<file path="src/rtl/pcileech_gbox_sysctl_if.sv">
// Board-level system-control signal bundle between the GBOX pins/PCIe core and the sysctl block.
// The master drives the raw board inputs; the slave (sysctl) drives the conditioned outputs.
interface pcileech_gbox_sysctl_if;
  logic       clk_locked;
  logic       power_sw;
  logic       pcie_present;
  logic       pcie_perst_n;
  logic       led_pcie;
  logic       rst;
  logic       pcie_present_s;
  logic       pcie_perst_n_s;
  logic       sw_press;
  logic       sw_longpress;
  logic       pcie_led;
  logic [1:0] state;

  modport master (
    output clk_locked, power_sw, pcie_present, pcie_perst_n, led_pcie,
    input  rst, pcie_present_s, pcie_perst_n_s, sw_press, sw_longpress, pcie_led, state
  );

  modport slave (
    input  clk_locked, power_sw, pcie_present, pcie_perst_n, led_pcie,
    output rst, pcie_present_s, pcie_perst_n_s, sw_press, sw_longpress, pcie_led, state
  );
endinterface

</file>
<file path="src/rtl/pcileech_gbox_sysctl.sv">
// GBOX system control: input sync/debounce, rst sequencing, power-switch press decode, PCIe LED.
// Latency: SYNC stages to perst_n_s, SYNC+DEBOUNCE to present/switch; free-running, no backpressure.
module pcileech_gbox_sysctl #(
  parameter int PARAM_SYNC_STAGES       = 2,
  parameter int PARAM_DEBOUNCE_CYCLES   = 625000,
  parameter int PARAM_RST_HOLD_CYCLES   = 64,
  parameter int PARAM_LONGPRESS_CYCLES  = 250000000,
  parameter int PARAM_BLINK_HALF_CYCLES = 31250000
) (
  input logic                   clk,
  input logic                   rst_n,
  pcileech_gbox_sysctl_if.slave sys
);

  localparam int DBW = (PARAM_DEBOUNCE_CYCLES   > 1) ? $clog2(PARAM_DEBOUNCE_CYCLES)   : 1;
  localparam int HW  = (PARAM_RST_HOLD_CYCLES   > 1) ? $clog2(PARAM_RST_HOLD_CYCLES)   : 1;
  localparam int LPW = (PARAM_LONGPRESS_CYCLES  > 1) ? $clog2(PARAM_LONGPRESS_CYCLES)  : 1;
  localparam int BW  = (PARAM_BLINK_HALF_CYCLES > 1) ? $clog2(PARAM_BLINK_HALF_CYCLES) : 1;

  localparam int I_PERST = 0;
  localparam int I_PRES  = 1;
  localparam int I_SW    = 2;
  localparam int I_LOCK  = 3;

  typedef enum logic [1:0] {
    ST_HOLD    = 2'd0,
    ST_RUN     = 2'd1,
    ST_SOFTRST = 2'd2
  } state_t;

  logic [PARAM_SYNC_STAGES-1:0][3:0] sync_q;
  logic [3:0]                        raw;
  logic [3:0]                        synced;

  assign raw    = {sys.clk_locked, sys.power_sw, sys.pcie_present, sys.pcie_perst_n};
  assign synced = sync_q[PARAM_SYNC_STAGES-1];

  always_ff @(posedge clk or negedge rst_n) begin
    if (!rst_n) sync_q <= '0;
    else        sync_q <= {sync_q[PARAM_SYNC_STAGES-2:0], raw};
  end

  // Debounce channels: bit 0 = power switch, bit 1 = card present.
  logic [1:0]     db_in;
  logic [1:0]     db_q;
  logic [1:0]     db_flip;
  logic [DBW-1:0] db_cnt_q [2];

  assign db_in = {synced[I_PRES], synced[I_SW]};

  always_comb begin
    db_flip = '0;
    for (int i = 0; i < 2; i++)
      db_flip[i] = (db_in[i] != db_q[i]) && (db_cnt_q[i] == DBW'(PARAM_DEBOUNCE_CYCLES - 1));
  end

  always_ff @(posedge clk or negedge rst_n) begin
    if (!rst_n) begin
      db_q <= '0;
      for (int i = 0; i < 2; i++) db_cnt_q[i] <= '0;
    end else begin
      for (int i = 0; i < 2; i++) begin
        if (db_in[i] == db_q[i] || db_flip[i]) db_cnt_q[i] <= '0;
        else                                    db_cnt_q[i] <= db_cnt_q[i] + DBW'(1);
        if (db_flip[i]) db_q[i] <= db_in[i];
      end
    end
  end

  logic sw_db;
  logic pres_db;
  assign sw_db   = db_q[0];
  assign pres_db = db_q[1];

  logic [LPW-1:0] press_cnt_q;
  logic           lp_fired_q;
  logic           press_q;
  logic           longpress_q;
  logic           lp_hit;
  logic           sw_fall;

  assign lp_hit  = sw_db && !lp_fired_q && (press_cnt_q == LPW'(PARAM_LONGPRESS_CYCLES - 1));
  assign sw_fall = sw_db && db_flip[0];

  // A release coinciding with the long-press edge counts as a long press only.
  always_ff @(posedge clk or negedge rst_n) begin
    if (!rst_n) begin
      press_cnt_q <= '0;
      lp_fired_q  <= 1'b0;
      press_q     <= 1'b0;
      longpress_q <= 1'b0;
    end else begin
      longpress_q <= lp_hit;
      press_q     <= sw_fall && !lp_fired_q && !lp_hit;
      if (!sw_db) begin
        press_cnt_q <= '0;
        lp_fired_q  <= 1'b0;
      end else begin
        if (press_cnt_q != LPW'(PARAM_LONGPRESS_CYCLES - 1)) press_cnt_q <= press_cnt_q + LPW'(1);
        if (lp_hit) lp_fired_q <= 1'b1;
      end
    end
  end

  state_t        st_q;
  state_t        st_d;
  logic [HW-1:0] hold_cnt_q;
  logic [HW-1:0] hold_cnt_d;
  logic          lock_s;

  assign lock_s = synced[I_LOCK];

  always_ff @(posedge clk or negedge rst_n) begin
    if (!rst_n) begin
      st_q       <= ST_HOLD;
      hold_cnt_q <= '0;
    end else begin
      st_q       <= st_d;
      hold_cnt_q <= hold_cnt_d;
    end
  end

  always_comb begin
    st_d       = st_q;
    hold_cnt_d = '0;
    case (st_q)
      ST_HOLD: begin
        if (lock_s) begin
          if (hold_cnt_q == HW'(PARAM_RST_HOLD_CYCLES - 1)) st_d = ST_RUN;
          else hold_cnt_d = hold_cnt_q + HW'(1);
        end
      end
      ST_RUN: begin
        if (!lock_s)          st_d = ST_HOLD;
        else if (longpress_q) st_d = ST_SOFTRST;
      end
      ST_SOFTRST: st_d = ST_HOLD;
      default:    st_d = ST_HOLD;
    endcase
  end

  logic          blink_mode;
  logic [BW-1:0] blink_cnt_q;
  logic          blink_q;
  logic          led_q;

  assign blink_mode = (st_q == ST_RUN) && !pres_db;

  always_ff @(posedge clk or negedge rst_n) begin
    if (!rst_n) begin
      blink_cnt_q <= '0;
      blink_q     <= 1'b0;
      led_q       <= 1'b0;
    end else begin
      led_q <= sys.led_pcie;
      if (!blink_mode) begin
        blink_cnt_q <= '0;
        blink_q     <= 1'b0;
      end else if (blink_cnt_q == BW'(PARAM_BLINK_HALF_CYCLES - 1)) begin
        blink_cnt_q <= '0;
        blink_q     <= ~blink_q;
      end else begin
        blink_cnt_q <= blink_cnt_q + BW'(1);
      end
    end
  end

  assign sys.rst            = (st_q != ST_RUN);
  assign sys.state          = st_q;
  assign sys.pcie_present_s = pres_db;
  assign sys.pcie_perst_n_s = synced[I_PERST];
  assign sys.sw_press       = press_q;
  assign sys.sw_longpress   = longpress_q;
  assign sys.pcie_led       = (st_q == ST_RUN) && (pres_db ? led_q : blink_q);

endmodule

</file>
<file path="src/flat_wrapper.sv">
// flat-port wrapper written by rule: the top's interface ports become plain ports
module pcileech_gbox_sysctl_flat 
#(
  parameter int PARAM_SYNC_STAGES       = 2,
  parameter int PARAM_DEBOUNCE_CYCLES   = 625000,
  parameter int PARAM_RST_HOLD_CYCLES   = 64,
  parameter int PARAM_LONGPRESS_CYCLES  = 250000000,
  parameter int PARAM_BLINK_HALF_CYCLES = 31250000
)
  (clk, rst_n, sys_clk_locked, sys_power_sw, sys_pcie_present, sys_pcie_perst_n, sys_led_pcie, sys_rst, sys_pcie_present_s, sys_pcie_perst_n_s, sys_sw_press, sys_sw_longpress, sys_pcie_led, sys_state);
  pcileech_gbox_sysctl_if sys_i ();
  input logic clk;
  input logic rst_n;
  input wire logic [$bits(sys_i.clk_locked)-1:0] sys_clk_locked;
  input wire logic [$bits(sys_i.power_sw)-1:0] sys_power_sw;
  input wire logic [$bits(sys_i.pcie_present)-1:0] sys_pcie_present;
  input wire logic [$bits(sys_i.pcie_perst_n)-1:0] sys_pcie_perst_n;
  input wire logic [$bits(sys_i.led_pcie)-1:0] sys_led_pcie;
  output wire logic [$bits(sys_i.rst)-1:0] sys_rst;
  output wire logic [$bits(sys_i.pcie_present_s)-1:0] sys_pcie_present_s;
  output wire logic [$bits(sys_i.pcie_perst_n_s)-1:0] sys_pcie_perst_n_s;
  output wire logic [$bits(sys_i.sw_press)-1:0] sys_sw_press;
  output wire logic [$bits(sys_i.sw_longpress)-1:0] sys_sw_longpress;
  output wire logic [$bits(sys_i.pcie_led)-1:0] sys_pcie_led;
  output wire logic [$bits(sys_i.state)-1:0] sys_state;
  assign sys_i.clk_locked = sys_clk_locked;
  assign sys_i.power_sw = sys_power_sw;
  assign sys_i.pcie_present = sys_pcie_present;
  assign sys_i.pcie_perst_n = sys_pcie_perst_n;
  assign sys_i.led_pcie = sys_led_pcie;
  assign sys_rst = sys_i.rst;
  assign sys_pcie_present_s = sys_i.pcie_present_s;
  assign sys_pcie_perst_n_s = sys_i.pcie_perst_n_s;
  assign sys_sw_press = sys_i.sw_press;
  assign sys_sw_longpress = sys_i.sw_longpress;
  assign sys_pcie_led = sys_i.pcie_led;
  assign sys_state = sys_i.state;
  pcileech_gbox_sysctl #(.PARAM_SYNC_STAGES(PARAM_SYNC_STAGES), .PARAM_DEBOUNCE_CYCLES(PARAM_DEBOUNCE_CYCLES), .PARAM_RST_HOLD_CYCLES(PARAM_RST_HOLD_CYCLES), .PARAM_LONGPRESS_CYCLES(PARAM_LONGPRESS_CYCLES), .PARAM_BLINK_HALF_CYCLES(PARAM_BLINK_HALF_CYCLES)) u_core (.clk(clk), .rst_n(rst_n), .sys(sys_i));
endmodule
</file>
<file path="config.mk">
export PLATFORM = asap7
export DESIGN_NAME = pcileech_gbox_sysctl_flat
export DESIGN_NICKNAME = d
export VERILOG_FILES = /design/src/rtl/pcileech_gbox_sysctl_if.sv /design/src/rtl/pcileech_gbox_sysctl.sv /design/src/flat_wrapper.sv
export SDC_FILE = /design/constraint.sdc
export NUM_CORES = 1
export LEC_CHECK = 0
export ABC_AREA = 1
export BUFFER_PORTS_ARGS = -buffer_cell BUFx2_ASAP7_75t_R
export CORE_AREA = 1 1 21.5 21.7
export CORNER = BC
export DETAILED_ROUTE_END_ITERATION = 8
export DIE_AREA = 0 0 22.5 22.7
export PLACE_DENSITY = 0.38
export SLEW_MARGIN = 0
export SYNTH_ARGS = -nofsm -noshare
export SYNTH_HDL_FRONTEND = slang
export SYNTH_SLANG_ARGS = --single-unit
</file>
<file path="constraint.sdc">
# times in ps, capacitances in fF
create_clock -name clk -period 200 [get_ports clk]
set_input_delay 30 -clock clk [delete_from_list [all_inputs] [get_ports clk]]
set_output_delay 30 -clock clk [all_outputs]
set_load 2 [all_outputs]
</file>
# --- After elaboration in Yosys (flattened, before gate mapping) ---
# Cells that the tools add are included.
classes:
  addsub: 5
  mul: 0
  div_mod_pow: 0
  n_lt_le_gt_ge: 0
  eq_ne: 18
  n_shift: 0
  mux: 19
  bitwise_logic: 1
  reduce_logical: 16
ops:
  columns: ["operator", "n"]
  rows:
  - ["$mux 28", 2]
  - ["$mux 25", 2]
  - ["$add 20x1->20 const B", 2]
  - ["$eq 20x20->1 const B", 2]
  - ["$mux 20", 2]
  - ["$add 28x1->28 const B", 1]
  - ["$eq 28x28->1 const B", 1]
  - ["$ne 28x28->1 const B", 1]
  - ["$add 25x1->25 const B", 1]
  - ["$eq 25x25->1 const B", 1]
  - ["$mux 6", 3]
  - ["$logic_and 1x1->1", 9]
  - ["$mux 2", 4]
  - ["$add 6x1->6 const B", 1]
  - ["$eq 6x6->1 const B", 1]
  - ["$ne 2x1->1 const B", 3]
  - ["$ne 2x2->1 const B", 3]
  - ["$mux 1", 5]
  - ["$pmux 2 s2", 1]
  - ["$logic_not 1->1", 3]
  - ["$ne 3x3->1 const B", 1]
  - ["$reduce_and 3->1", 1]
  - ["$eq 1x1->1", 2]
  - ["$eq 2x1->1 const B", 1]
  - ["4 further kinds", 6]
word_totals:
  register_bits: 116
  latchBits: 0
  ram_bits: 0
  mem_bits_ro: 0
  input_bits: 7
  out_inout_bits: 8
  elab_cells: 74
  n_memories: 0

# --- Longest topological paths before layout ---
# Gate-level depths: netlist of the first run.
logic_depth:
  word_depth: 5
  mapped_depth: 9
  depth_no_buf: 8

# --- Worst setup path before layout of the first run ---
# OpenSTA, ideal clock, no wires.
synth_timing:
  path_kind: "reg2reg"
  from: "reg u_core.db_cnt_q[20] (netlist bit)"
  to: "reg u_core.db_cnt_q[22] (netlist bit)"
  arrival_ps: 178.7
  t_required_ps: 185.0
  path_slack_ps: 6.4
  path_stages_with_launch: 9
  period_less_slack_ps: 193.6
  path_cell_list: "DFFASRHQNx1 NOR2x2 NAND2x2 NOR2x2 NAND3x2 OAI21x1 BUFx6f BUFx12f AOI21x1"
synth_via:
  elab_chain_len: 4
  elab_cells_between_ends: 5
  classes_between: "add/sub (1); eq/ne (1); mux (1); reduce/logical (2)"
synth_lines:
  columns: ["element", "line", "source"]
  rows:
  - ["from (decl)", "pcileech_gbox_sysctl.sv:47", "logic [DBW-1:0] db_cnt_q [2];"]
  - ["from (signal, indexed assignment)", "pcileech_gbox_sysctl.sv:64", "else db_cnt_q[i] <= db_cnt_q[i] + DBW'(1);"]
  - ["parallel branches: the longest is 3 deep, another holds $add 20x1->20", null, null]
  - ["$mux 20 *", "pcileech_gbox_sysctl.sv:63", "if (db_in[i] == db_q[i] || db_flip[i]) db_cnt_q[i] <= '0;"]
# Every way passes the cells marked *.
# A chain may end at the register's enable or synchronous reset.

# --- Final worst setup path of the first run ---
layout_timing:
  from: "reg u_core.st_q[1] (netlist: u_core.sys.state[1])"
  to: "out sys_pcie_led"
layout_via:
  elab_chain_len: 2
layout_lines:
  columns: ["element", "line", "source"]
  rows:
  - ["from (decl)", "pcileech_gbox_sysctl.sv:105", "state_t st_q;"]
  - ["from (signal assigned)", "pcileech_gbox_sysctl.sv:118", "st_q <= st_d;"]
  - ["$eq 2x1->1", "pcileech_gbox_sysctl.sv:174", "assign sys.pcie_led = (st_q == ST_RUN) && (pres_db ? led_q : blink_q);"]
  - ["$logic_and 1x1->1", "pcileech_gbox_sysctl.sv:174", null]
  - ["to (decl)", "flat_wrapper.sv:24", "output wire logic [$bits(sys_i.pcie_led)-1:0] sys_pcie_led;"]
# No other way between the ends.

==> results of run 1 <==
-- flip-flops by register name (all words and copies together) (netlist names), 2 cells and up --
name and flops:
u_core.db_cnt_q 40, u_core.press_cnt_q 28, u_core.blink_cnt_q 25, u_core.hold_cnt_q 6, u_core.sync_q 4, u_core.synced 4
u_core.db_q 2, u_core.sys.state 2
-- synth_stat cells (2+ instances only) --
| library cell | n | area share |
|---|---|---|
| AND3x1 | 35 | 0.030 |
| AND4x1 | 13 | 0.013 |
| OR2x2 | 2 | 0.0017 |
| BUFx6f | 2 | 0.0028 |
| NOR2x2 | 12 | 0.017 |
| DFFASRHQNx1 | 116 | 0.43 |
| BUFx3 | 4 | 0.0034 |
| BUFx2 | 4 | 0.0028 |
| AND2x2 | 42 | 0.036 |
| XNOR2x2 | 6 | 0.0093 |
| OA21x2 | 22 | 0.022 |
| OAI21x1 | 29 | 0.033 |
| AO21x1 | 11 | 0.0093 |
| NAND3x1 | 23 | 0.036 |
| NAND2x1 | 93 | 0.079 |
| AOI21x1 | 26 | 0.029 |
| OR4x1 | 5 | 0.0049 |
| NOR2x1 | 131 | 0.11 |
| OR3x1 | 4 | 0.0034 |
| NAND2x2 | 9 | 0.013 |
| NOR3x1 | 22 | 0.034 |
| XOR2x2 | 18 | 0.028 |
| INVx1 | 108 | 0.046 |
-- worst register-to-register path, stage delays in order (launching register included) --
cell	delay [ps]
DFFASRHQNx1	48
NOR2x2	15
NAND2x2	22
NOR2x2	22
INVx1	15
NOR2x1	19
XOR2x2	28
NOR2x2	7
-- worst paths after layout --
check | start | end | slack (ps) | cells after the start
min | rst_n | u_core.blink_cnt_q[22] | 7 | 4
max | u_core.sys.state[1] | sys_pcie_led | -11 | 6
min reg2reg | u_core.sync_q[0] | u_core.synced[0] | 31 | 1
max in group asynchronous | rst_n | u_core.db_cnt_q[11] | 158 | 4
max reg2reg | u_core.db_cnt_q[21] | u_core.db_cnt_q[30] | 9 | 7
min in group clk | sys_clk_locked | u_core.sync_q[3] | 10 | 5
-- stage by stage --
| step | hold slack (ps) | worst slack (ps) |
|---|---|---|
| 3_3_place_gp | 31.1 | 5.38 |
| 5_1_grt | 5.24 | -22.6 |
| 6_report | 6.79 | -10.7 |
| 3_5_place_dp | 31.2 | 2.81 |
| 4_1_cts | 3.14 | -15.6 |
| 2_1_floorplan | 13.1 | 6.36 |
-- layer usage --
metal | wire, um | part of all wire | vias to the layer above
M7 | 0 | 0 | -
M1 | - | - | 2631
M4 | 68 | 0.035 | 22
M2 | 939 | 0.48 | 3735
M6 | 0 | 0 | 0
M5 | 27 | 0.014 | 0
M3 | 927 | 0.47 | 108
-- what timing repair did --
item | 4_1_cts | 5_1_grt
setup endpoints to repair | 3 | 7
resized for setup | 2 | 2
setup buffers | 3 | 5
hold endpoints to repair | 23 | 0
cloned | 0 | 0
hold buffers | 23 | 0
pin swaps | 1 | 1
-- power by group through the flow --
stage | Combinational, mW | Clock [mW] | Sequential (mW)
after floorplan | 0.0533 | 0 | 0.524
after global placement | 0.0824 | 0 | 0.524
after detailed placement | 0.0824 | 0 | 0.525
after CTS | 0.0924 | 1.08 | 0.513
after global routing | 0.0980 | 1.11 | 0.513
final | 0.0912 | 1.05 | 0.513
-- cell type report --
type,count,area share
clock buffer,20,0.0329
clock inverter,12,0.00907
inverter,109,0.0388
multi-input combinational,506,0.430
sequential,116,0.355
tap,152,0.0358
tie,116,0.0410
timing repair buffer,85,0.0574
-- cells by family after synthesis --
family | count (synthesis) | share of synthesized area
xor+xnor | 24 | 0.0373
simple gates | 392 | 0.381
other cells | 1 | 0.000424
flops | 116 | 0.426
buf+inv | 121 | 0.0592
compound gates | 90 | 0.0961
-- placed cells by master (no fill, tap or decap), types with 13 or more instances in the layout --
cell         instances
AND4x1              13
OA21x2              22
OAI21x1             29
AND2x2              42
AOI21x1             26
INVx1              108
TIEHIx1            116
BUFx10              16
NAND3x1             23
AND3x1              35
BUFx2               35
BUFx3               47
DFFASRHQNx1        116
NOR2x2              13
NOR2x1             130
XOR2x2              18
NAND2x1             91
NOR3x1              22
==> impl_metrics.json, run 1 <==
{
  "outcome": "finished, violations left",
  "violations": "setup timing",
  "crit_family": "flip-flops",
  "portBuffers": 14,
  "ys_ff_latch": 116,
  "p_clk_frac": 0.635,
  "grt_overflow": 0,
  "m3_usage": 0.0950,
  "fillers": 2026,
  "critPathMaxFanout": 2,
  "fp.dieArea_um2": 511,
  "cp_slowest_cell": "DFFASRHQNx1",
  "synth-async-reset-ratio": 1.00,
  "grt_first_pass_wirelength_um": 3200,
  "synth_cells": 744,
  "fp.dieW_um": 22.5,
  "antennaDiodeCount": 0,
  "postRouteAntennaNets": 0,
  "place_hpwl_um": 1450,
  "cts_buffers": 17,
  "gp_congestion": 0.524,
  "period_share": 1.05,
  "p_total_mw": 1.66,
  "gr-usage-m4": 0.0167,
  "path_clk_slew_ps": 12,
  "postLayoutCoreUtil": 0.295,
  "finalSetupTns_ps": -10.7,
  "final_cells": 1116,
  "cts.path.max_buffers": 2,
  "crit_top_cell": "INVx1",
  "seq_power_share": 0.310,
  "slew_headroom": 0.722,
  "seqCellArea_um2": 44.0,
  "p_leak_nw": 60.4,
  "cts_tree": "built",
  "synth_warnings": 1,
  "drive_gt1_frac": 0.243,
  "p_comb_frac": 0.055,
  "worstPathRequired_ps": 170,
  "path_cells": "INVx1 > NOR2x1 > INVx1 > AO21x1 > AOI21x1 > BUFx3",
  "switching_power_uw": 509,
  "rsz0062_at_grt": "yes",
  "m2_usage": 0.122,
  "placed_cells": 1053,
  "rows": 76,
  "drtIter0Drc": 104,
  "dpl_cell_area_um2": 116,
  "finalHoldViolCount": 0,
  "maxSlewViolCount": 0,
  "finalClockSkew_ps": 4.59,
  "worst-setup-path-type": "flip-flop to output port",
  "drc": 0,
  "ys.flop_type": "DFFASRHQNx1",
  "grt_max_degree": 43,
  "irDropWorstVdd_uv": 4900,
  "cts_htree_levels": 4,
  "setup_ws_ps": -10.7,
  "fmax_mhz": 4750,
  "end_kind": "output port",
  "start_util": 0.246,
  "root_buffer": "BUFx4",
  "drt-total-wl_um": 1960,
  "period_needed_ps": 211,
  "area_growth_pct": 20.0,
  "coreArea_um2": 420,
  "routedWlPerCell_um": 1.76,
  "dr.pass1.iters": 4,
  "postLayoutCellArea_um2": 124,
  "swShare": 0.307,
  "worst-path-buf-inv": 3,
  "cts_sinks": 116,
  "yosysSeqAreaShare": 0.426,
  "multi_input_area_um2": 53.2,
  "grt_usage": 0.0501,
  "ys_types": 30,
  "power.density_nw_per_um2": 13400,
  "hold_path_class": "primary input to async pin",
  "max_cap_violations": 0,
  "clkLatencyLatePin_ps": 65,
  "nets": 958,
  "p_int_mw": 1.15,
  "crit_arrival_ps": 181,
  "max_stage_delay_ps": 43,
  "start_kind": "flip-flop",
  "grt-busiest-layer": "M2",
  "avgSynthCellArea_um2": 0.139,
  "setup_viol": 1,
  "vias": 6496,
  "io_pins": 15,
  "die_h_um": 22.7,
  "tightest_slew_ps": 89.1,
  "vias_per_cell": 5.82,
  "grt_pass1_vias": 6227,
  "synth_area_um2": 103
}
Power figures use the tool's default switching activity.
==> inputs of run 2 (changes only) <==
- BUFFER_PORTS_ARGS: -buffer_cell BUFx2_ASAP7_75t_R -> not set
- DONT_BUFFER_PORTS: not set -> 1
- PLACE_DENSITY: 0.38 -> 0.37
- SKIP_LAST_GASP: not set -> 1
==> run 2 against run 1 <==
  * The flow still finishes with violations (setup timing)
  * Combinational power about the same
  * Maximum frequency up 3.1%
  * Hold slack better by 0.76 ps
  * Non-clock buffer count down 3
  * Via count down 1.0%
  * Sequential share of layout area up 0.10 points
  * Clock skew up 8.8 ps
  * Clock-buffer cell count unchanged
  * Design area down 0.28%
  * Largest cell class unchanged
==> impl_metrics.json, run 2 (synthesis gave the netlist of run 1 again) <==
{
  "outcome": "finished, violations left",
  "violations": "setup timing",
  "die_h_um": 22.7,
  "tightest_slew_ps": 243,
  "fmax_mhz": 4890,
  "start_util": 0.246,
  "clkLatencyLatePin_ps": 72,
  "coreArea_um2": 420,
  "nets": 955,
  "max_cap_violations": 0,
  "path_clk_slew_ps": 11,
  "p_clk_frac": 0.620,
  "grt_usage": 0.0513,
  "grt_pass1_vias": 6117,
  "routedWlPerCell_um": 1.77,
  "fp.dieArea_um2": 511,
  "grt_overflow": 0,
  "worst-setup-path-type": "flip-flop to output port",
  "p_int_mw": 1.11,
  "seq_power_share": 0.322,
  "setup_ws_ps": -4.40,
  "m4_wirelength_um": 91,
  "root_buffer": "BUFx4",
  "grt_max_degree": 83,
  "drt-total-wl_um": 1970,
  "crit_arrival_ps": 174,
  "cts.path.max_buffers": 2,
  "drc": 0,
  "rsz0062_at_grt": "yes",
  "min_path_cells": 5,
  "worstPathRequired_ps": 170,
  "io_pins": 15,
  "critPathMaxFanout": 3,
  "swShare": 0.305,
  "finalClockSkew_ps": 13.4,
  "antennaDiodeCount": 0,
  "period_needed_ps": 204,
  "r2r_start": "u_core.press_cnt_q[0]",
  "setup_viol": 1,
  "timing.rr.end": "u_core.press_cnt_q[22]",
  "finalHoldViolCount": 0,
  "cts_buffers": 17,
  "area_growth_pct": 19.6,
  "drtIter0Drc": 135,
  "fp.dieW_um": 22.5,
  "period_share": 1.02,
  "start_kind": "flip-flop",
  "dr.pass1.iters": 4,
  "cts_tree": "built",
  "irDropWorstVdd_uv": 5090,
  "switching_power_uw": 486,
  "vias": 6429,
  "postRouteAntennaNets": 0,
  "maxSlewViolCount": 0,
  "holdPathEnd": "u_core.sync_q[2]",
  "wl_m2_um": 930,
  "slew_headroom": 0.240,
  "largestRegisters": "u_core.db_cnt_q x40, u_core.press_cnt_q x28, u_core.blink_cnt_q x25",
  "rr_worst_depth": 9,
  "p_comb_frac": 0.057,
  "min_from": "sys_power_sw",
  "fillers": 2022,
  "end_kind": "output port",
  "p_leak_nw": 60.1,
  "rows": 76,
  "max_flop_register": "u_core.db_cnt_q",
  "whs_ps": 7.55,
  "postLayoutCellArea_um2": 123,
  "gp_congestion": 0.537,
  "wl_m3_um": 905,
  "r2r_setup_slack_ps": 1,
  "grt_first_pass_wirelength_um": 3170,
  "dpl_cell_area_um2": 115,
  "cts_htree_levels": 4,
  "layout_commonest_cell": "NOR2x1",
  "cts_sinks": 116,
  "finalSetupTns_ps": -4.40,
  "place_hpwl_um": 1410,
  "post-place-ws_ps": 6.95,
  "largest_reg_flops": 40,
  "hold_path_class": "primary input to flip-flop",
  "portBuffers": 0,
  "p_total_mw": 1.59,
  "mostFrequentLayoutCells": "129 x NOR2x1, 116 x DFFASRHQNx1, 116 x TIEHIx1",
  "power.density_nw_per_um2": 12900,
  "vias_per_cell": 5.78,
  "drive_gt1_frac": 0.245
}
[run 2: what timing repair did]
action / 4_1_cts / 5_1_grt
pin swaps: 0 / 3
setup buffers: 2 / 6
setup endpoints to repair: 2 / 10
cloned: 0 / 0
hold endpoints to repair: 121 / 2
hold buffers: 30 / 2
[run 2: how the worst max path moves through the flow]
stage / startpoint / to / cells past startpoint
after floorplan: u_core.db_cnt_q[20] / u_core.db_cnt_q[22] / 8
after global placement: u_core.press_cnt_q[0] / u_core.press_cnt_q[22] / 8
after detailed placement: u_core.press_cnt_q[0] / u_core.press_cnt_q[22] / 8
after CTS: u_core.sys.state[1] / sys_pcie_led / 5
after global routing: u_core.sys.state[0] / sys_pcie_led / 4
final: u_core.sys.state[0] / sys_pcie_led / 4
[run 2: worst max-delay path: stages (launching register included)]
cell and delay [ps]:
DFFASRHQNx1 51, NOR2x2 12, INVx2 8, AO21x1 18, AOI21x1 13
[run 2: per-layer routing]
layer | global-route usage | share of wire
M6 | 0 | 0
M3 | 0.0920 | 0.46
M4 | 0.0208 | 0.046
M5 | 0.0188 | 0.022
M2 | 0.122 | 0.47
M7 | 0 | 0
[run 2: stage by stage]
step,utilization,instances
floorplan,-,859
global placement,0.274,1041
detailed placement,0.274,1041
CTS,0.292,1105
global route,0.294,1113
finish,0.294,1113
[run 2: power by group through the flow]
stage,Sequential [mW],Clock (mW),Combinational [mW]
6_report,0.513,0.988,0.0915
5_1_grt,0.513,1.06,0.0990
4_1_cts,0.513,1.02,0.0916
3_5_place_dp,0.524,0,0.0593
3_3_place_gp,0.524,0,0.0596
2_1_floorplan,0.524,0,0.0533
[run 2: layout make-up]
type / instances / area (um^2) / share of cell area
sequential: 116 / 44.0 / 0.356
inverter: 109 / 4.83 / 0.0391
tap: 152 / 4.43 / 0.0359
tie: 116 / 5.07 / 0.0411
clock buffer: 20 / 3.85 / 0.0312
multi-input combinational: 506 / 53.3 / 0.432
clock inverter: 12 / 0.962 / 0.00780
timing repair buffer: 82 / 6.98 / 0.0566
==> inputs of run 3 (changes only) <==
--- a/constraint.sdc
+++ b/constraint.sdc
@@ -4,2 +4,2 @@
 set_output_delay 30 -clock clk [all_outputs]
-set_load 2 [all_outputs]
+set_load 5 [all_outputs]
==> run 3 against run 2 <==
  * The run still ends with setup timing unresolved
  * First-iteration DRC count fell by 5.2%
  * Largest cell class unchanged
  * Wire length rose by 0.15%
  * Combinational power barely moved
  * Clock power rose by 21%
==> impl_metrics.json, run 3 (synthesis gave the netlist of run 1 again) <==
{
  "vias_per_cell": 5.80,
  "die_h_um": 22.7,
  "fmax_mhz": 4840,
  "setup_ws_ps": -6.64,
  "multi_input_area_um2": 53.2,
  "tightest_slew_ps": 190,
  "cts.path.max_buffers": 2,
  "cts_sinks": 116,
  "drive_gt1_frac": 0.240,
  "drt-total-wl_um": 1980,
  "drtIter0Drc": 128,
  "nets": 953,
  "grt_first_pass_wirelength_um": 3190,
  "area_growth_pct": 20.6,
  "fillers": 2017,
  "antennaDiodeCount": 0,
  "hold_path_class": "primary input to async pin",
  "critPathMaxFanout": 2,
  "fp.dieArea_um2": 511,
  "slew_headroom": 0.405,
  "layout_commonest_cell": "NOR2x1",
  "dr.pass1.iters": 3,
  "max_cap_violations": 0,
  "dpl_cell_area_um2": 115,
  "start_kind": "flip-flop",
  "place_hpwl_um": 1420,
  "grt_usage": 0.0512,
  "postRouteAntennaNets": 0,
  "maxSlewViolCount": 0,
  "outcome": "finished, violations left",
  "gp_congestion": 0.544,
  "finalHoldViolCount": 0,
  "coreArea_um2": 420,
  "grt_max_degree": 68,
  "power.density_nw_per_um2": 14500,
  "largest_reg_flops": 40,
  "io_pins": 15,
  "grt_pass1_vias": 6195,
  "violations": "setup timing",
  "vias": 6447,
  "cts_tree": "built",
  "rr_worst_depth": 8,
  "portBuffers": 0,
  "drc": 0,
  "rsz0062_at_grt": "yes",
  "mostFrequentLayoutCells": "130 x NOR2x1, 116 x DFFASRHQNx1, 116 x TIEHIx1",
  "seqCellArea_um2": 44.0,
  "grt_overflow": 0,
  "routedWlPerCell_um": 1.78,
  "worst-setup-path-type": "flip-flop to output port",
  "setup_viol": 1,
  "finalClockSkew_ps": 6.08,
  "path_clk_slew_ps": 11,
  "clkLatencyLatePin_ps": 67,
  "p_leak_nw": 61.4,
  "rows": 76,
  "p_total_mw": 1.80,
  "max_flop_register": "u_core.db_cnt_q",
  "root_buffer": "BUFx4",
  "period_needed_ps": 207,
  "largestRegisters": "u_core.db_cnt_q x40, u_core.press_cnt_q x28, u_core.blink_cnt_q x25",
  "cts_buffers": 17,
  "irDropWorstVdd_uv": 6100,
  "end_kind": "output port",
  "postLayoutCellArea_um2": 124,
  "cts_htree_levels": 4,
  "worstPathRequired_ps": 170,
  "crit_arrival_ps": 177,
  "period_share": 1.03,
  "fp.dieW_um": 22.5,
  "start_util": 0.246
}
run 3: cell types whose count changed in the layout (fill, tap and decap cells not counted), sizes merged:
| cell | before | now |
|---|---|---|
| BUF | 102 | 109 |
| INV | 121 | 112 |
run 3: path summary, 6_finish.rpt:
kind | startpoint | to | slack (ps)
min in group clk | sys_pcie_present | u_core.sync_q[1] | 10
max in group asynchronous | rst_n | u_core.db_cnt_q[38] | 92
setup reg to reg | u_core.db_cnt_q[21] | u_core.db_cnt_q[30] | 7
setup / recovery | u_core.sys.state[1] | sys_pcie_led | -7
hold / removal | rst_n | u_core.press_cnt_q[8] | 9
hold reg to reg | u_core.sync_q[0] | u_core.synced[0] | 29
run 3: where the power goes:
part	internal (mW)	total (mW)	leakage, nW	switching, mW
clock network	0.812	1.20	5.64	0.385
logic	0.0271	0.0912	44.0	0.0641
registers	0.507	0.513	11.8	0.00641
run 3: final cells by class:
type / count / share of cell area
clock buffer: 29 / 0.0464
clock inverter: 3 / 0.00199
inverter: 109 / 0.0387
multi-input combinational: 506 / 0.428
sequential: 116 / 0.353
tap: 152 / 0.0356
tie: 116 / 0.0408
timing repair buffer: 80 / 0.0554
run 3: stage by stage:
step / worst slack, ps / std cells / setup TNS, ps / hold WS [ps] / utilization
after floorplan: 6.36 / 859 / 0 / 13.1 / -
after CTS: -15.0 / 1108 / -19.3 / 4.54 / 0.295
after detailed placement: 6.79 / 1043 / 0 / 20.1 / 0.275
after global placement: 10.1 / 1043 / 0 / 20.1 / 0.275
final: -6.64 / 1111 / -6.64 / 8.63 / 0.296
after global routing: -21.5 / 1111 / -34.1 / 4.39 / 0.296
run 3: routing by layer:
metal	routed length [um]	part of all wire	GRT usage
M7	0	0	0
M6	0	0	0
M5	38	0.019	0.0154
M4	80	0.041	0.0230
M3	917	0.46	0.0922
M2	940	0.48	0.122
run 3: what timing repair did:
| item | in CTS | in global routing |
|---|---|---|
| pin swaps | 1 | 1 |
| hold buffers | 30 | 0 |
| hold endpoints to repair | 121 | 0 |
| setup endpoints to repair | 2 | 6 |
| setup buffers | 3 | 3 |
run 3: critical path: stages, from the launching register on:
cell         delay, ps
DFFASRHQNx1         42
INVx1               11
NOR2x1              11
INVx1                9
AO21x1              18
AOI21x1             21
